===== src/rtl/axi4_lite_arbiter_2to1.sv =====
// ---------------------------------------------------------------------------
// axi4_lite_arbiter_2to1
//
// Two AXI4-Lite requesters (s0, s1) share one downstream AXI4-Lite port (m).
// Write and read paths have independent three-state FSMs and independent
// round-robin grant state, so a write from one requester and a read from the
// other can be in flight at the same time.
//
// Ports:
//   aclk, areset        clock and asynchronous active-high reset
//   s0_axi_*, s1_axi_*  slave-side AXI4-Lite channels (AW, W, B, AR, R)
//   m_axi_*             master-side AXI4-Lite channels to the register block
//
// Payloads are muxed combinationally from the granted requester. Downstream
// responses (bresp, rdata, rresp) are broadcast; only the granted requester
// sees the matching bvalid/rvalid.
// ---------------------------------------------------------------------------
module axi4_lite_arbiter_2to1 #(
    parameter int unsigned AXI_ALEN = 64,
    parameter int unsigned AXI_DLEN = 64,
    parameter int unsigned AXI_SLEN = AXI_DLEN / 8
) (
    input  logic                aclk,
    input  logic                areset,

    // Requester 0
    input  logic [AXI_ALEN-1:0] s0_axi_awaddr_i,
    input  logic [2:0]          s0_axi_awprot_i,
    input  logic                s0_axi_awvalid_i,
    output logic                s0_axi_awready_o,
    input  logic [AXI_DLEN-1:0] s0_axi_wdata_i,
    input  logic [AXI_SLEN-1:0] s0_axi_wstrb_i,
    input  logic                s0_axi_wvalid_i,
    output logic                s0_axi_wready_o,
    output logic [1:0]          s0_axi_bresp_o,
    output logic                s0_axi_bvalid_o,
    input  logic                s0_axi_bready_i,
    input  logic [AXI_ALEN-1:0] s0_axi_araddr_i,
    input  logic [2:0]          s0_axi_arprot_i,
    input  logic                s0_axi_arvalid_i,
    output logic                s0_axi_arready_o,
    output logic [AXI_DLEN-1:0] s0_axi_rdata_o,
    output logic [1:0]          s0_axi_rresp_o,
    output logic                s0_axi_rvalid_o,
    input  logic                s0_axi_rready_i,

    // Requester 1
    input  logic [AXI_ALEN-1:0] s1_axi_awaddr_i,
    input  logic [2:0]          s1_axi_awprot_i,
    input  logic                s1_axi_awvalid_i,
    output logic                s1_axi_awready_o,
    input  logic [AXI_DLEN-1:0] s1_axi_wdata_i,
    input  logic [AXI_SLEN-1:0] s1_axi_wstrb_i,
    input  logic                s1_axi_wvalid_i,
    output logic                s1_axi_wready_o,
    output logic [1:0]          s1_axi_bresp_o,
    output logic                s1_axi_bvalid_o,
    input  logic                s1_axi_bready_i,
    input  logic [AXI_ALEN-1:0] s1_axi_araddr_i,
    input  logic [2:0]          s1_axi_arprot_i,
    input  logic                s1_axi_arvalid_i,
    output logic                s1_axi_arready_o,
    output logic [AXI_DLEN-1:0] s1_axi_rdata_o,
    output logic [1:0]          s1_axi_rresp_o,
    output logic                s1_axi_rvalid_o,
    input  logic                s1_axi_rready_i,

    // Shared downstream port
    output logic [AXI_ALEN-1:0] m_axi_awaddr_o,
    output logic [2:0]          m_axi_awprot_o,
    output logic                m_axi_awvalid_o,
    input  logic                m_axi_awready_i,
    output logic [AXI_DLEN-1:0] m_axi_wdata_o,
    output logic [AXI_SLEN-1:0] m_axi_wstrb_o,
    output logic                m_axi_wvalid_o,
    input  logic                m_axi_wready_i,
    input  logic [1:0]          m_axi_bresp_i,
    input  logic                m_axi_bvalid_i,
    output logic                m_axi_bready_o,
    output logic [AXI_ALEN-1:0] m_axi_araddr_o,
    output logic [2:0]          m_axi_arprot_o,
    output logic                m_axi_arvalid_o,
    input  logic                m_axi_arready_i,
    input  logic [AXI_DLEN-1:0] m_axi_rdata_i,
    input  logic [1:0]          m_axi_rresp_i,
    input  logic                m_axi_rvalid_i,
    output logic                m_axi_rready_o
);

    typedef enum logic [1:0] {WIdle, WAddr, WResp} wstate_e;
    typedef enum logic [1:0] {RIdle, RAddr, RData} rstate_e;

    wstate_e wstate_q;
    rstate_e rstate_q;
    logic    wgnt_q, wlast_q, aw_done_q, w_done_q;
    logic    rgnt_q, rlast_q;

    // Round-robin pick: a lone requester wins; under contention the index
    // that did not complete last wins.
    function automatic logic pick(input logic req0, input logic req1, input logic last);
        if (req0 && req1) begin
            return ~last;
        end
        return req1;
    endfunction

    logic w_addr, w_resp, r_addr, r_data;
    logic g_awvalid, g_wvalid, g_bready, g_arvalid, g_rready;
    logic aw_hs, w_hs, b_hs, ar_hs, r_hs;
    logic aw_rdy, w_rdy, b_vld, ar_rdy, r_vld;

    assign w_addr = (wstate_q == WAddr);
    assign w_resp = (wstate_q == WResp);
    assign r_addr = (rstate_q == RAddr);
    assign r_data = (rstate_q == RData);

    assign g_awvalid = wgnt_q ? s1_axi_awvalid_i : s0_axi_awvalid_i;
    assign g_wvalid  = wgnt_q ? s1_axi_wvalid_i  : s0_axi_wvalid_i;
    assign g_bready  = wgnt_q ? s1_axi_bready_i  : s0_axi_bready_i;
    assign g_arvalid = rgnt_q ? s1_axi_arvalid_i : s0_axi_arvalid_i;
    assign g_rready  = rgnt_q ? s1_axi_rready_i  : s0_axi_rready_i;

    // Payload muxes
    assign m_axi_awaddr_o = wgnt_q ? s1_axi_awaddr_i : s0_axi_awaddr_i;
    assign m_axi_awprot_o = wgnt_q ? s1_axi_awprot_i : s0_axi_awprot_i;
    assign m_axi_wdata_o  = wgnt_q ? s1_axi_wdata_i  : s0_axi_wdata_i;
    assign m_axi_wstrb_o  = wgnt_q ? s1_axi_wstrb_i  : s0_axi_wstrb_i;
    assign m_axi_araddr_o = rgnt_q ? s1_axi_araddr_i : s0_axi_araddr_i;
    assign m_axi_arprot_o = rgnt_q ? s1_axi_arprot_i : s0_axi_arprot_i;

    // Downstream valids/readies exist only in the owning state; done flags
    // stop a channel from being presented twice while the other catches up.
    assign m_axi_awvalid_o = w_addr & g_awvalid & ~aw_done_q;
    assign m_axi_wvalid_o  = w_addr & g_wvalid & ~w_done_q;
    assign m_axi_bready_o  = w_resp & g_bready;
    assign m_axi_arvalid_o = r_addr & g_arvalid;
    assign m_axi_rready_o  = r_data & g_rready;

    assign aw_hs = m_axi_awvalid_o & m_axi_awready_i;
    assign w_hs  = m_axi_wvalid_o & m_axi_wready_i;
    assign b_hs  = m_axi_bready_o & m_axi_bvalid_i;
    assign ar_hs = m_axi_arvalid_o & m_axi_arready_i;
    assign r_hs  = m_axi_rready_o & m_axi_rvalid_i;

    // Upstream readies depend on state only, never on the requester's own
    // valid, so IDLE carries no valid-to-ready path.
    assign aw_rdy = w_addr & m_axi_awready_i & ~aw_done_q;
    assign w_rdy  = w_addr & m_axi_wready_i & ~w_done_q;
    assign b_vld  = w_resp & m_axi_bvalid_i;
    assign ar_rdy = r_addr & m_axi_arready_i;
    assign r_vld  = r_data & m_axi_rvalid_i;

    assign s0_axi_awready_o = aw_rdy & ~wgnt_q;
    assign s1_axi_awready_o = aw_rdy & wgnt_q;
    assign s0_axi_wready_o  = w_rdy & ~wgnt_q;
    assign s1_axi_wready_o  = w_rdy & wgnt_q;
    assign s0_axi_bvalid_o  = b_vld & ~wgnt_q;
    assign s1_axi_bvalid_o  = b_vld & wgnt_q;
    assign s0_axi_arready_o = ar_rdy & ~rgnt_q;
    assign s1_axi_arready_o = ar_rdy & rgnt_q;
    assign s0_axi_rvalid_o  = r_vld & ~rgnt_q;
    assign s1_axi_rvalid_o  = r_vld & rgnt_q;

    assign s0_axi_bresp_o = m_axi_bresp_i;
    assign s1_axi_bresp_o = m_axi_bresp_i;
    assign s0_axi_rdata_o = m_axi_rdata_i;
    assign s1_axi_rdata_o = m_axi_rdata_i;
    assign s0_axi_rresp_o = m_axi_rresp_i;
    assign s1_axi_rresp_o = m_axi_rresp_i;

    always_ff @(posedge aclk or posedge areset) begin
        if (areset) begin
            wstate_q  <= WIdle;
            wgnt_q    <= 1'b0;
            wlast_q   <= 1'b1;  // s0 wins the first contention
            aw_done_q <= 1'b0;
            w_done_q  <= 1'b0;
            rstate_q  <= RIdle;
            rgnt_q    <= 1'b0;
            rlast_q   <= 1'b1;
        end else begin
            unique case (wstate_q)
                WIdle: begin
                    if (s0_axi_awvalid_i || s1_axi_awvalid_i) begin
                        wgnt_q   <= pick(s0_axi_awvalid_i, s1_axi_awvalid_i, wlast_q);
                        wstate_q <= WAddr;
                    end
                end
                WAddr: begin
                    if ((aw_done_q || aw_hs) && (w_done_q || w_hs)) begin
                        aw_done_q <= 1'b0;
                        w_done_q  <= 1'b0;
                        wstate_q  <= WResp;
                    end else begin
                        aw_done_q <= aw_done_q | aw_hs;
                        w_done_q  <= w_done_q | w_hs;
                    end
                end
                WResp: begin
                    if (b_hs) begin
                        wlast_q  <= wgnt_q;
                        wstate_q <= WIdle;
                    end
                end
                default: wstate_q <= WIdle;
            endcase

            unique case (rstate_q)
                RIdle: begin
                    if (s0_axi_arvalid_i || s1_axi_arvalid_i) begin
                        rgnt_q   <= pick(s0_axi_arvalid_i, s1_axi_arvalid_i, rlast_q);
                        rstate_q <= RAddr;
                    end
                end
                RAddr: begin
                    if (ar_hs) begin
                        rstate_q <= RData;
                    end
                end
                RData: begin
                    if (r_hs) begin
                        rlast_q  <= rgnt_q;
                        rstate_q <= RIdle;
                    end
                end
                default: rstate_q <= RIdle;
            endcase
        end
    end

endmodule


===== config.mk =====
export PLATFORM = asap7
export DESIGN_NAME = axi4_lite_arbiter_2to1
export DESIGN_NICKNAME = d
export VERILOG_FILES = /design/src/rtl/axi4_lite_arbiter_2to1.sv
export SDC_FILE = /design/constraint.sdc
export NUM_CORES = 1
export LEC_CHECK = 0
export CAP_MARGIN = 20
export CORE_AREA = 1 1 28.4 28.6
export CORNER = BC
export DETAILED_ROUTE_END_ITERATION = 7
export DIE_AREA = 0 0 29.4 29.6
export DONT_BUFFER_PORTS = 1
export PLACE_DENSITY = 0.32
export SLEW_MARGIN = 20
export SYNTH_ARGS = -nofsm -noshare
export SYNTH_HDL_FRONTEND = slang
export SYNTH_SLANG_ARGS = --single-unit

===== constraint.sdc =====
# times in ps, capacitances in fF
create_clock -name aclk -period 390 [get_ports aclk]
set_input_delay 58.5 -clock aclk [delete_from_list [all_inputs] [get_ports aclk]]
set_output_delay 58.5 -clock aclk [all_outputs]
set_load 5 [all_outputs]

==> results of run 1 <==
worst max-delay path by stage:
stage / startpoint / endpoint / slack (ps)
finish: wgnt_q / m_axi_wvalid_o / 42
CTS: wgnt_q / m_axi_wvalid_o / 52
global placement: wgnt_q / m_axi_wvalid_o / 96
floorplan: wgnt_q / m_axi_wdata_o[10] / 189
global route: wgnt_q / m_axi_wvalid_o / 39
detailed placement: wgnt_q / m_axi_wvalid_o / 89
power by group:
group / internal (mW) / total (mW) / switching [mW]
clock: 0.0461 / 0.0621 / 0.0160
sequential: 0.0632 / 0.0860 / 0.0228
combinational: 0.548 / 1.62 / 1.07
total: 0.657 / 1.77 / 1.11
layout by cell type (no fill, tap or decap), types with 3 or more instances in the layout:
master,n
DFFASRHQNx1,10
INVx1,9
BUFx8,4
AND3x1,16
AND2x2,221
BUFx6f,3
OR3x1,3
TIEHIx1,10
AOI21x1,5
AO21x1,213
final cells by class:
type / count / area [µm²] / share of cell area, %
tie: 10 / 0.437 / 0.789
sequential: 10 / 3.79 / 6.84
multi-input combinational: 473 / 42.0 / 75.7
inverter: 11 / 0.525 / 0.947
timing repair buffer: 5 / 0.612 / 1.10
clock buffer: 4 / 0.700 / 1.26
tap: 253 / 7.38 / 13.3
flip-flops by register name, summed over array words and instances (netlist names):
signal and flops:
wlast_q 1, wgnt_q 1, wstate_q 2, w_done_q 1, rgnt_q 1, rlast_q 1, rstate_q 2, aw_done_q 1
metal layers:
| metal | up-vias | GRT usage, % | part of all wire, % |
|---|---|---|---|
| M3 | 882 | 6.07 | 30 |
| M4 | 568 | 5.10 | 23 |
| M5 | 83 | 3.39 | 17 |
| M2 | 2449 | 7.17 | 27 |
| M1 | 1756 | - | - |
| M7 | - | 0 | 0 |
| M6 | 14 | 1.41 | 3.1 |
metrics by stage:
step	instance area, µm²	instances	power (mW)
after detailed placement	54.7	762	1.71
after CTS	55.4	766	1.77
after global routing	55.4	766	1.83
after floorplan	60.7	686	1.70
final	55.4	766	1.77
after global placement	54.7	762	1.70
kinds of logic (layout without fill, tap and decap cells):
| logic type | count (synthesis) | count (layout) | share of synthesized area (%) |
|---|---|---|---|
| DFF | 10 | 10 | 6.29 |
| buffers and inverters | 193 | 20 | 24.0 |
| and+or+nand+nor | 247 | 247 | 36.0 |
| AOI/OAI and AO/OA | 226 | 226 | 33.6 |
| other | 1 | 10 | 0.0726 |
==> results.json, run 1 <==
{
  "syn_area_um2": 60.3,
  "grt_max_degree": 148,
  "finalHoldViolations": 0,
  "peakVddDrop_mv": 6.99,
  "worstSkewPairLatency_ps": 33,
  "leakagePower_nw": 36.0,
  "finalCritPeriodShare_pct": 89.1,
  "ff2ff_path_depth": 5,
  "port-buffer-count": 0,
  "fp.dieW_um": 29.4,
  "synth.most_common_cell": "AND2x2",
  "grt_first_pass_wirelength_um": 4360,
  "crit_family": "simple AND/OR/NAND/NOR gates",
  "crit_arrival_ps": 289,
  "fin_nets": 1011,
  "numCtsBuffers": 3,
  "relSlewSlack_pct": 35.3,
  "die-area_um2": 870,
  "yosys_warnings": 1,
  "cts_tree": "done",
  "wire_per_inst_um": 4.70,
  "worst-path-stages": 4,
  "root_buffer": "BUFx8",
  "critPathSlowestCell": "DFFASRHQNx1",
  "layout_setup_ws_ps": 42.4,
  "critPathBufInv": 1,
  "drive_above_1_share_pct": 46.4,
  "synthTopCellsByCount": "AND2x2, AO21x1, BUFx2, AND3x1",
  "clock_path_buffers": 2,
  "synth.area.top_cells": "AND2x2, AO21x1, BUFx2",
  "postCtsHoldBufs": 0,
  "powerDensity_nw_per_um2": 31900,
  "async_flop_share_pct": 100,
  "remaining_drc_errors": 0,
  "wl_m4_um": 829,
  "maxCapViolations": 0,
  "reg2reg_from": "wgnt_q",
  "globalplace.congestion": 0.625,
  "htreeDepth": 1,
  "fmax_ghz": 2.88,
  "crit_path_cell_trace": "BUFx6f > AND2x2 > AO21x1 > AND3x1",
  "crit_path_max_fanout": 147,
  "cts_num_sinks": 10,
  "ys_seq_area_share_pct": 6.29,
  "synth_seq_cells": 10,
  "clk_pin_slew_ps": 9,
  "end_kind": "output pin",
  "rsz0062_at_grt": "false",
  "r2r-end": "wstate_q[1]",
  "ant_nets": 0,
  "fin_skew_ps": 0.591,
  "syn_inst": 677,
  "status": "complete, no violations",
  "synthDistinctLibCells": 22,
  "slowest_delay_ps": 50,
  "dr.pass1.iters": 4,
  "setup_tns_ps": 0,
  "dr_wl_m3_um": 1090,
  "post-route-min-period_ps": 348,
  "slew_viol_final": 0,
  "hold_path_class": "in2reg",
  "wirelength_um": 3600,
  "crit_type": "reg2out",
  "synth_flop_cell": "DFFASRHQNx1",
  "critPathLaunchType": "flop",
  "detailed_place_hpwl_um": 3260,
  "avgSynthCellArea_um2": 0.0890,
  "worst_pin_slew_ps": 207,
  "num_vias": 5752,
  "crit_required_ps": 332,
  "fin_util_pct": 7.44,
  "holdPathStages": 1,
  "ctsResizeCount": 0,
  "grt_pass1_vias": 5627,
  "place_ws_ps": 89.1,
  "grt-ovfl-total": 0,
  "initial_core_util_pct": 8.09,
  "setup_violations": 0,
  "fill_cells": 2735,
  "r2r_setup_slack_ps": 117,
  "hold_start": "s1_axi_arvalid_i",
  "whs_ps": 27.5,
  "yosysTopAreaCell": "AND2x2",
  "die_h_um": 29.6,
  "coreArea_um2": 745,
  "hold-path-endpoint": "rgnt_q",
  "wl_m2_um": 972,
  "synth_top_area_share_pct": 32.1,
  "rows": 101,
  "drtIter0Drc": 163,
  "viasPerCell": 7.51,
  "grt.total_usage_pct": 4.41,
  "layout-area-overhead-vs-synth_pct": -8.03,
  "cts_setup_buffers": 0,
  "num_io_pins": 854,
  "insertedDiodeCount": 0
}
Power figures use the tool's default switching activity.
==> inputs of run 2 (changes only) <==
==> constraint.sdc (replaced) <==
# times in ps, capacitances in fF
create_clock -name aclk -period 430 [get_ports aclk]
set_input_delay 64.5 -clock aclk [delete_from_list [all_inputs] [get_ports aclk]]
set_output_delay 64.5 -clock aclk [all_outputs]
set_load 5 [all_outputs]
==> run 2 against run 1 <==
  * Sequential share of layout area decreased by 0.11 points
  * Wire length shrank 0.97%
  * Via count down 1.7%
  * Global-route usage barely moved
  * Worst hold slack gained 5.6 ps
  * Combinational power down 8%
  * Clock skew is 0.37 ps higher
  * Clock power decreased by 8.2%
  * Count of clock-buffer cells in the layout did not move
  * Total power down 8.2%
  * Setup slack better by 37 ps
  * Largest power group unchanged
==> results.json, run 2 (synthesis results as in run 1) <==
{
  "p_clk_share_pct": 3.5,
  "finalCritPeriodShare_pct": 81.5,
  "clock_path_buffers": 2,
  "hold-path-endpoint": "wgnt_q",
  "power.switching_mw": 1.01,
  "peakVddDrop_mv": 7.86,
  "slew_viol_final": 0,
  "reg2reg_from": "wgnt_q",
  "setup_violations": 0,
  "crit_type": "reg2out",
  "remaining_drc_errors": 0,
  "worstSkewPairLatency_ps": 33,
  "m3_usage_pct": 5.74,
  "r2r_setup_slack_ps": 227,
  "setup_tns_ps": 0,
  "port-buffer-count": 0,
  "p_seq_share_pct": 4.8,
  "post-route-min-period_ps": 351,
  "end_kind": "output pin",
  "cts_num_sinks": 10,
  "ff2ff_path_depth": 5,
  "wirelength_um": 3570,
  "worst_pin_slew_ps": 210,
  "crit_path_cell_trace": "BUFx6f > BUFx16f > AND2x2 > AO21x1",
  "maxCapViolations": 0,
  "final_common_cell": "AND2x2",
  "m4_usage_pct": 5.54,
  "layout-area-overhead-vs-synth_pct": -6.53,
  "cts_tree": "done",
  "grt_max_degree": 148,
  "grt.total_usage_pct": 4.38,
  "dr.pass1.iters": 3,
  "ant_nets": 0,
  "globalplace.congestion": 0.614,
  "use_m2_pct": 6.71,
  "initial_core_util_pct": 8.09,
  "design_area_um2": 56.3,
  "leakagePower_nw": 36.9,
  "fp.dieW_um": 29.4,
  "top_regs": "rstate_q x2, wstate_q x2",
  "crit_arrival_ps": 286,
  "fmax_ghz": 2.85,
  "relSlewSlack_pct": 34.4,
  "detailed_place_hpwl_um": 3230,
  "grt-ovfl-total": 0,
  "num_vias": 5657,
  "critPathSlowestCell": "DFFASRHQNx1",
  "switching_share_pct": 62.2,
  "drive_above_1_share_pct": 46.7,
  "rsz0062_at_grt": "false",
  "drtIter0Drc": 145,
  "p_comb_share_pct": 91.7,
  "powerDensity_nw_per_um2": 28800,
  "r2r-end": "wstate_q[1]",
  "ctsResizeCount": 0,
  "grt_pass1_vias": 5606,
  "whs_ps": 33.1,
  "fin_nets": 1014,
  "placed_cell_area_um2": 54.7,
  "numCtsBuffers": 3,
  "startpoint": "wgnt_q",
  "hold_path_class": "in2reg",
  "fin_skew_ps": 0.961,
  "root_buffer": "BUFx8",
  "holdPathStages": 1,
  "cts_setup_buffers": 0,
  "crit_required_ps": 366,
  "crit_path_max_fanout": 88,
  "final_cell_mix": "AND2x2, AO21x1, AND3x1",
  "grt_first_pass_wirelength_um": 4340,
  "internal_power_mw": 0.613,
  "slowest_delay_ps": 50,
  "finalHoldViolations": 0,
  "viasPerCell": 7.36,
  "busiest_layer": "M2",
  "num_io_pins": 854,
  "critPathLaunchType": "flop",
  "status": "complete, no violations",
  "rows": 101,
  "hold_start": "s1_axi_awvalid_i",
  "htreeDepth": 1,
  "postCtsHoldBufs": 0,
  "insertedDiodeCount": 0,
  "die_h_um": 29.6,
  "clk_pin_slew_ps": 9,
  "coreArea_um2": 745,
  "die-area_um2": 870,
  "wire_per_inst_um": 4.64
}
[run 2: layer usage]
layer,vias up,wire length [µm]
M7,-,1
M6,14,118
M5,85,630
M4,580,850
M3,868,1040
M2,2348,929
M1,1762,-
[run 2: final cells by class]
class | instances | area (µm²)
Fill cell | 2799 | 689
Multi-Input combinational cell | 473 | 42.0
Tap cell | 253 | 7.38
Sequential cell | 10 | 3.79
Timing Repair Buffer | 8 | 1.52
Clock buffer | 4 | 0.700
Inverter | 11 | 0.525
Tie cell | 10 | 0.437
[run 2: power groups by stage]
stage	logic, mW	registers, mW	clock network (mW)
after detailed placement	1.47	0.0781	0
after floorplan	1.47	0.0760	0
final	1.49	0.0775	0.0570
after CTS	1.48	0.0776	0.0578
after global placement	1.47	0.0783	0
after global routing	1.54	0.0792	0.0591
[run 2: critical path: cells and delay by family, from the launching register on]
kind,cells,cell delay [ps]
AOI/OAI and AO/OA,1,29
buffers and inverters,2,60
DFF,1,50
and+or+nand+nor,1,43
[run 2: worst max path at each step]
stage	endpoint	slack, ps	cells after the start
after floorplan	m_axi_wdata_o[10]	223	5
after global placement	m_axi_wvalid_o	134	4
after detailed placement	m_axi_wvalid_o	149	4
after CTS	m_axi_wvalid_o	113	4
after global routing	m_axi_awaddr_o[49]	83	4
final	m_axi_awaddr_o[49]	79	4
[run 2: stage by stage]
step | std cells | util [%] | total power [mW] | setup slack, ps
after floorplan | 686 | - | 1.54 | 223
after global placement | 762 | 7.34 | 1.55 | 134
after detailed placement | 762 | 7.34 | 1.55 | 149
after CTS | 766 | 7.43 | 1.61 | 113
after global routing | 769 | 7.56 | 1.68 | 82.7
final | 769 | 7.56 | 1.62 | 79.4
==> inputs of run 3 (changes only) <==
==> constraint.sdc (replaced) <==
# times in ps, capacitances in fF
create_clock -name aclk -period 320 [get_ports aclk]
set_input_delay 48 -clock aclk [delete_from_list [all_inputs] [get_ports aclk]]
set_output_delay 48 -clock aclk [all_outputs]
set_load 5 [all_outputs]
==> run 3 against run 2 <==
  * Sequential power grew 35%
  * Critical endpoint is now m_axi_wdata_o[42]
  * Clock skew is 0.49 ps lower
  * Worst hold slack worse by 16 ps
  * Combinational power up 32%
==> results.json, run 3 (synthesis results as in run 1) <==
{
  "numCtsBuffers": 3,
  "wire_per_inst_um": 4.66,
  "dr.pass1.iters": 4,
  "setup_violations": 0,
  "powerDensity_nw_per_um2": 38500,
  "crit_path_cell_trace": "BUFx6f > BUFx6f > AND2x2 > AO21x1",
  "detailed_place_hpwl_um": 3310,
  "fin_nets": 1015,
  "postCtsHoldBufs": 0,
  "instances_no_fill": 770,
  "viasPerCell": 7.44,
  "hold_path_class": "in2reg",
  "placed_cell_area_um2": 55.1,
  "num_io_pins": 854,
  "hold-path-endpoint": "rgnt_q",
  "post-route-min-period_ps": 298,
  "num_vias": 5732,
  "top_regs": "rstate_q x2, wstate_q x2",
  "worst_pin_slew_ps": 175,
  "cts_tree": "done",
  "critPathLaunchType": "flop",
  "crit_path_max_fanout": 99,
  "layout-area-overhead-vs-synth_pct": -7.36,
  "dpl.cell_count": 766,
  "clock_path_buffers": 2,
  "port-buffer-count": 0,
  "worstSkewPairLatency_ps": 33,
  "design_area_um2": 55.8,
  "root_buffer": "BUFx8",
  "fin_skew_ps": 0.467,
  "final_cell_mix": "AND2x2, AO21x1, AND3x1",
  "grt_max_degree": 100,
  "crit_family": "flip-flops",
  "insertedDiodeCount": 0,
  "fin_util_pct": 7.49,
  "worst_path_most_repeated_cell": "BUFx6f",
  "rows": 101,
  "die-area_um2": 870,
  "cts_num_sinks": 10,
  "grt_pass1_vias": 5602,
  "holdPathStages": 1,
  "ff2ff_path_depth": 5,
  "cts_setup_buffers": 0,
  "hold_start": "s1_axi_arvalid_i",
  "r2r_setup_slack_ps": 133,
  "leakagePower_nw": 36.3,
  "ctsResizeCount": 0,
  "crit_arrival_ps": 250,
  "grt_first_pass_wirelength_um": 4340,
  "fmax_ghz": 3.35,
  "finalHoldViolations": 0,
  "status": "complete, no violations",
  "reg2reg_from": "wgnt_q",
  "slowest_delay_ps": 52,
  "relSlewSlack_pct": 45.3,
  "initial_core_util_pct": 8.09,
  "end_kind": "output pin",
  "r2r-end": "wstate_q[1]",
  "finalCritPeriodShare_pct": 93.2,
  "clk_pin_slew_ps": 9,
  "maxCapViolations": 0,
  "globalplace.congestion": 0.595,
  "critPathBufInv": 2,
  "grt-ovfl-total": 0,
  "peakVddDrop_mv": 9.83,
  "crit_type": "reg2out",
  "critPathSlowestCell": "DFFASRHQNx1",
  "fp.dieW_um": 29.4,
  "coreArea_um2": 745,
  "wirelength_um": 3590,
  "ant_nets": 0,
  "slew_viol_final": 0,
  "remaining_drc_errors": 0,
  "final_common_cell": "AND2x2",
  "crit_required_ps": 272,
  "die_h_um": 29.6,
  "rsz0062_at_grt": "false",
  "htreeDepth": 1,
  "grt.total_usage_pct": 4.41,
  "drive_above_1_share_pct": 46.8,
  "setup_tns_ps": 0,
  "drtIter0Drc": 144
}
-- run 3: cell types whose count changed in the layout (fill, tap and decap cells not counted) --
cell,change
BUFx6f,+2
BUFx3,+2
BUFx16f,-3
-- run 3: metal layers --
layer | part of all wire (%) | vias to the layer above | track usage, % | wire, µm
M2 | 27 | 2454 | 7.13 | 970
M4 | 21 | 569 | 4.76 | 771
M3 | 30 | 841 | 6.03 | 1090
M7 | 0.19 | - | 0 | 7
M1 | - | 1764 | - | -
M6 | 3.3 | 18 | 1.49 | 119
M5 | 18 | 86 | 3.78 | 629
-- run 3: layout make-up --
class	instances	area (µm²)
fillers	2758	689
multi-input cells	473	42.0
well taps	253	7.38
flip-flops and latches	10	3.79
repair buffers	9	1.02
clock buffers	4	0.700
inverters	11	0.525
tie cells	10	0.437
-- run 3: how the worst max path moves through the flow --
stage                     startpoint                end  depth (start not counted)
after CTS                     wgnt_q  m_axi_wdata_o[61]                          4
after floorplan               wgnt_q  m_axi_wdata_o[10]                          5
after global routing          wgnt_q  m_axi_wdata_o[61]                          4
final                         wgnt_q  m_axi_wdata_o[42]                          4
after global placement        wgnt_q  m_axi_wdata_o[61]                          4
after detailed placement      wgnt_q  m_axi_wdata_o[61]                          4
-- run 3: per-stage QoR --
stage                     total power [mW]  worst slack, ps  hold slack (ps)
after CTS                             2.16             33.1             16.3
final                                 2.15             21.7             17.3
after global routing                  2.22             16.2             16.0
after global placement                2.08             74.5             39.8
after detailed placement              2.08             69.5             38.7
after floorplan                       2.08              130             37.2
-- run 3: worst reg2reg max path: cells and delay by family, from the launching register on --
family,cells,stage delay (ps)
AO/OA/AOI/OAI,3,74
flip-flops,1,52
AND/OR/NAND/NOR,1,31
buffers and inverters,1,25
-- run 3: power breakdown --
part           leakage (nW)  total, mW  internal [mW]  switching (mW)
Sequential             1.17      0.105         0.0770          0.0281
Combinational          34.5       1.97          0.661            1.31
Clock                 0.609     0.0757         0.0562          0.0195
Total                  36.3       2.15          0.795            1.35
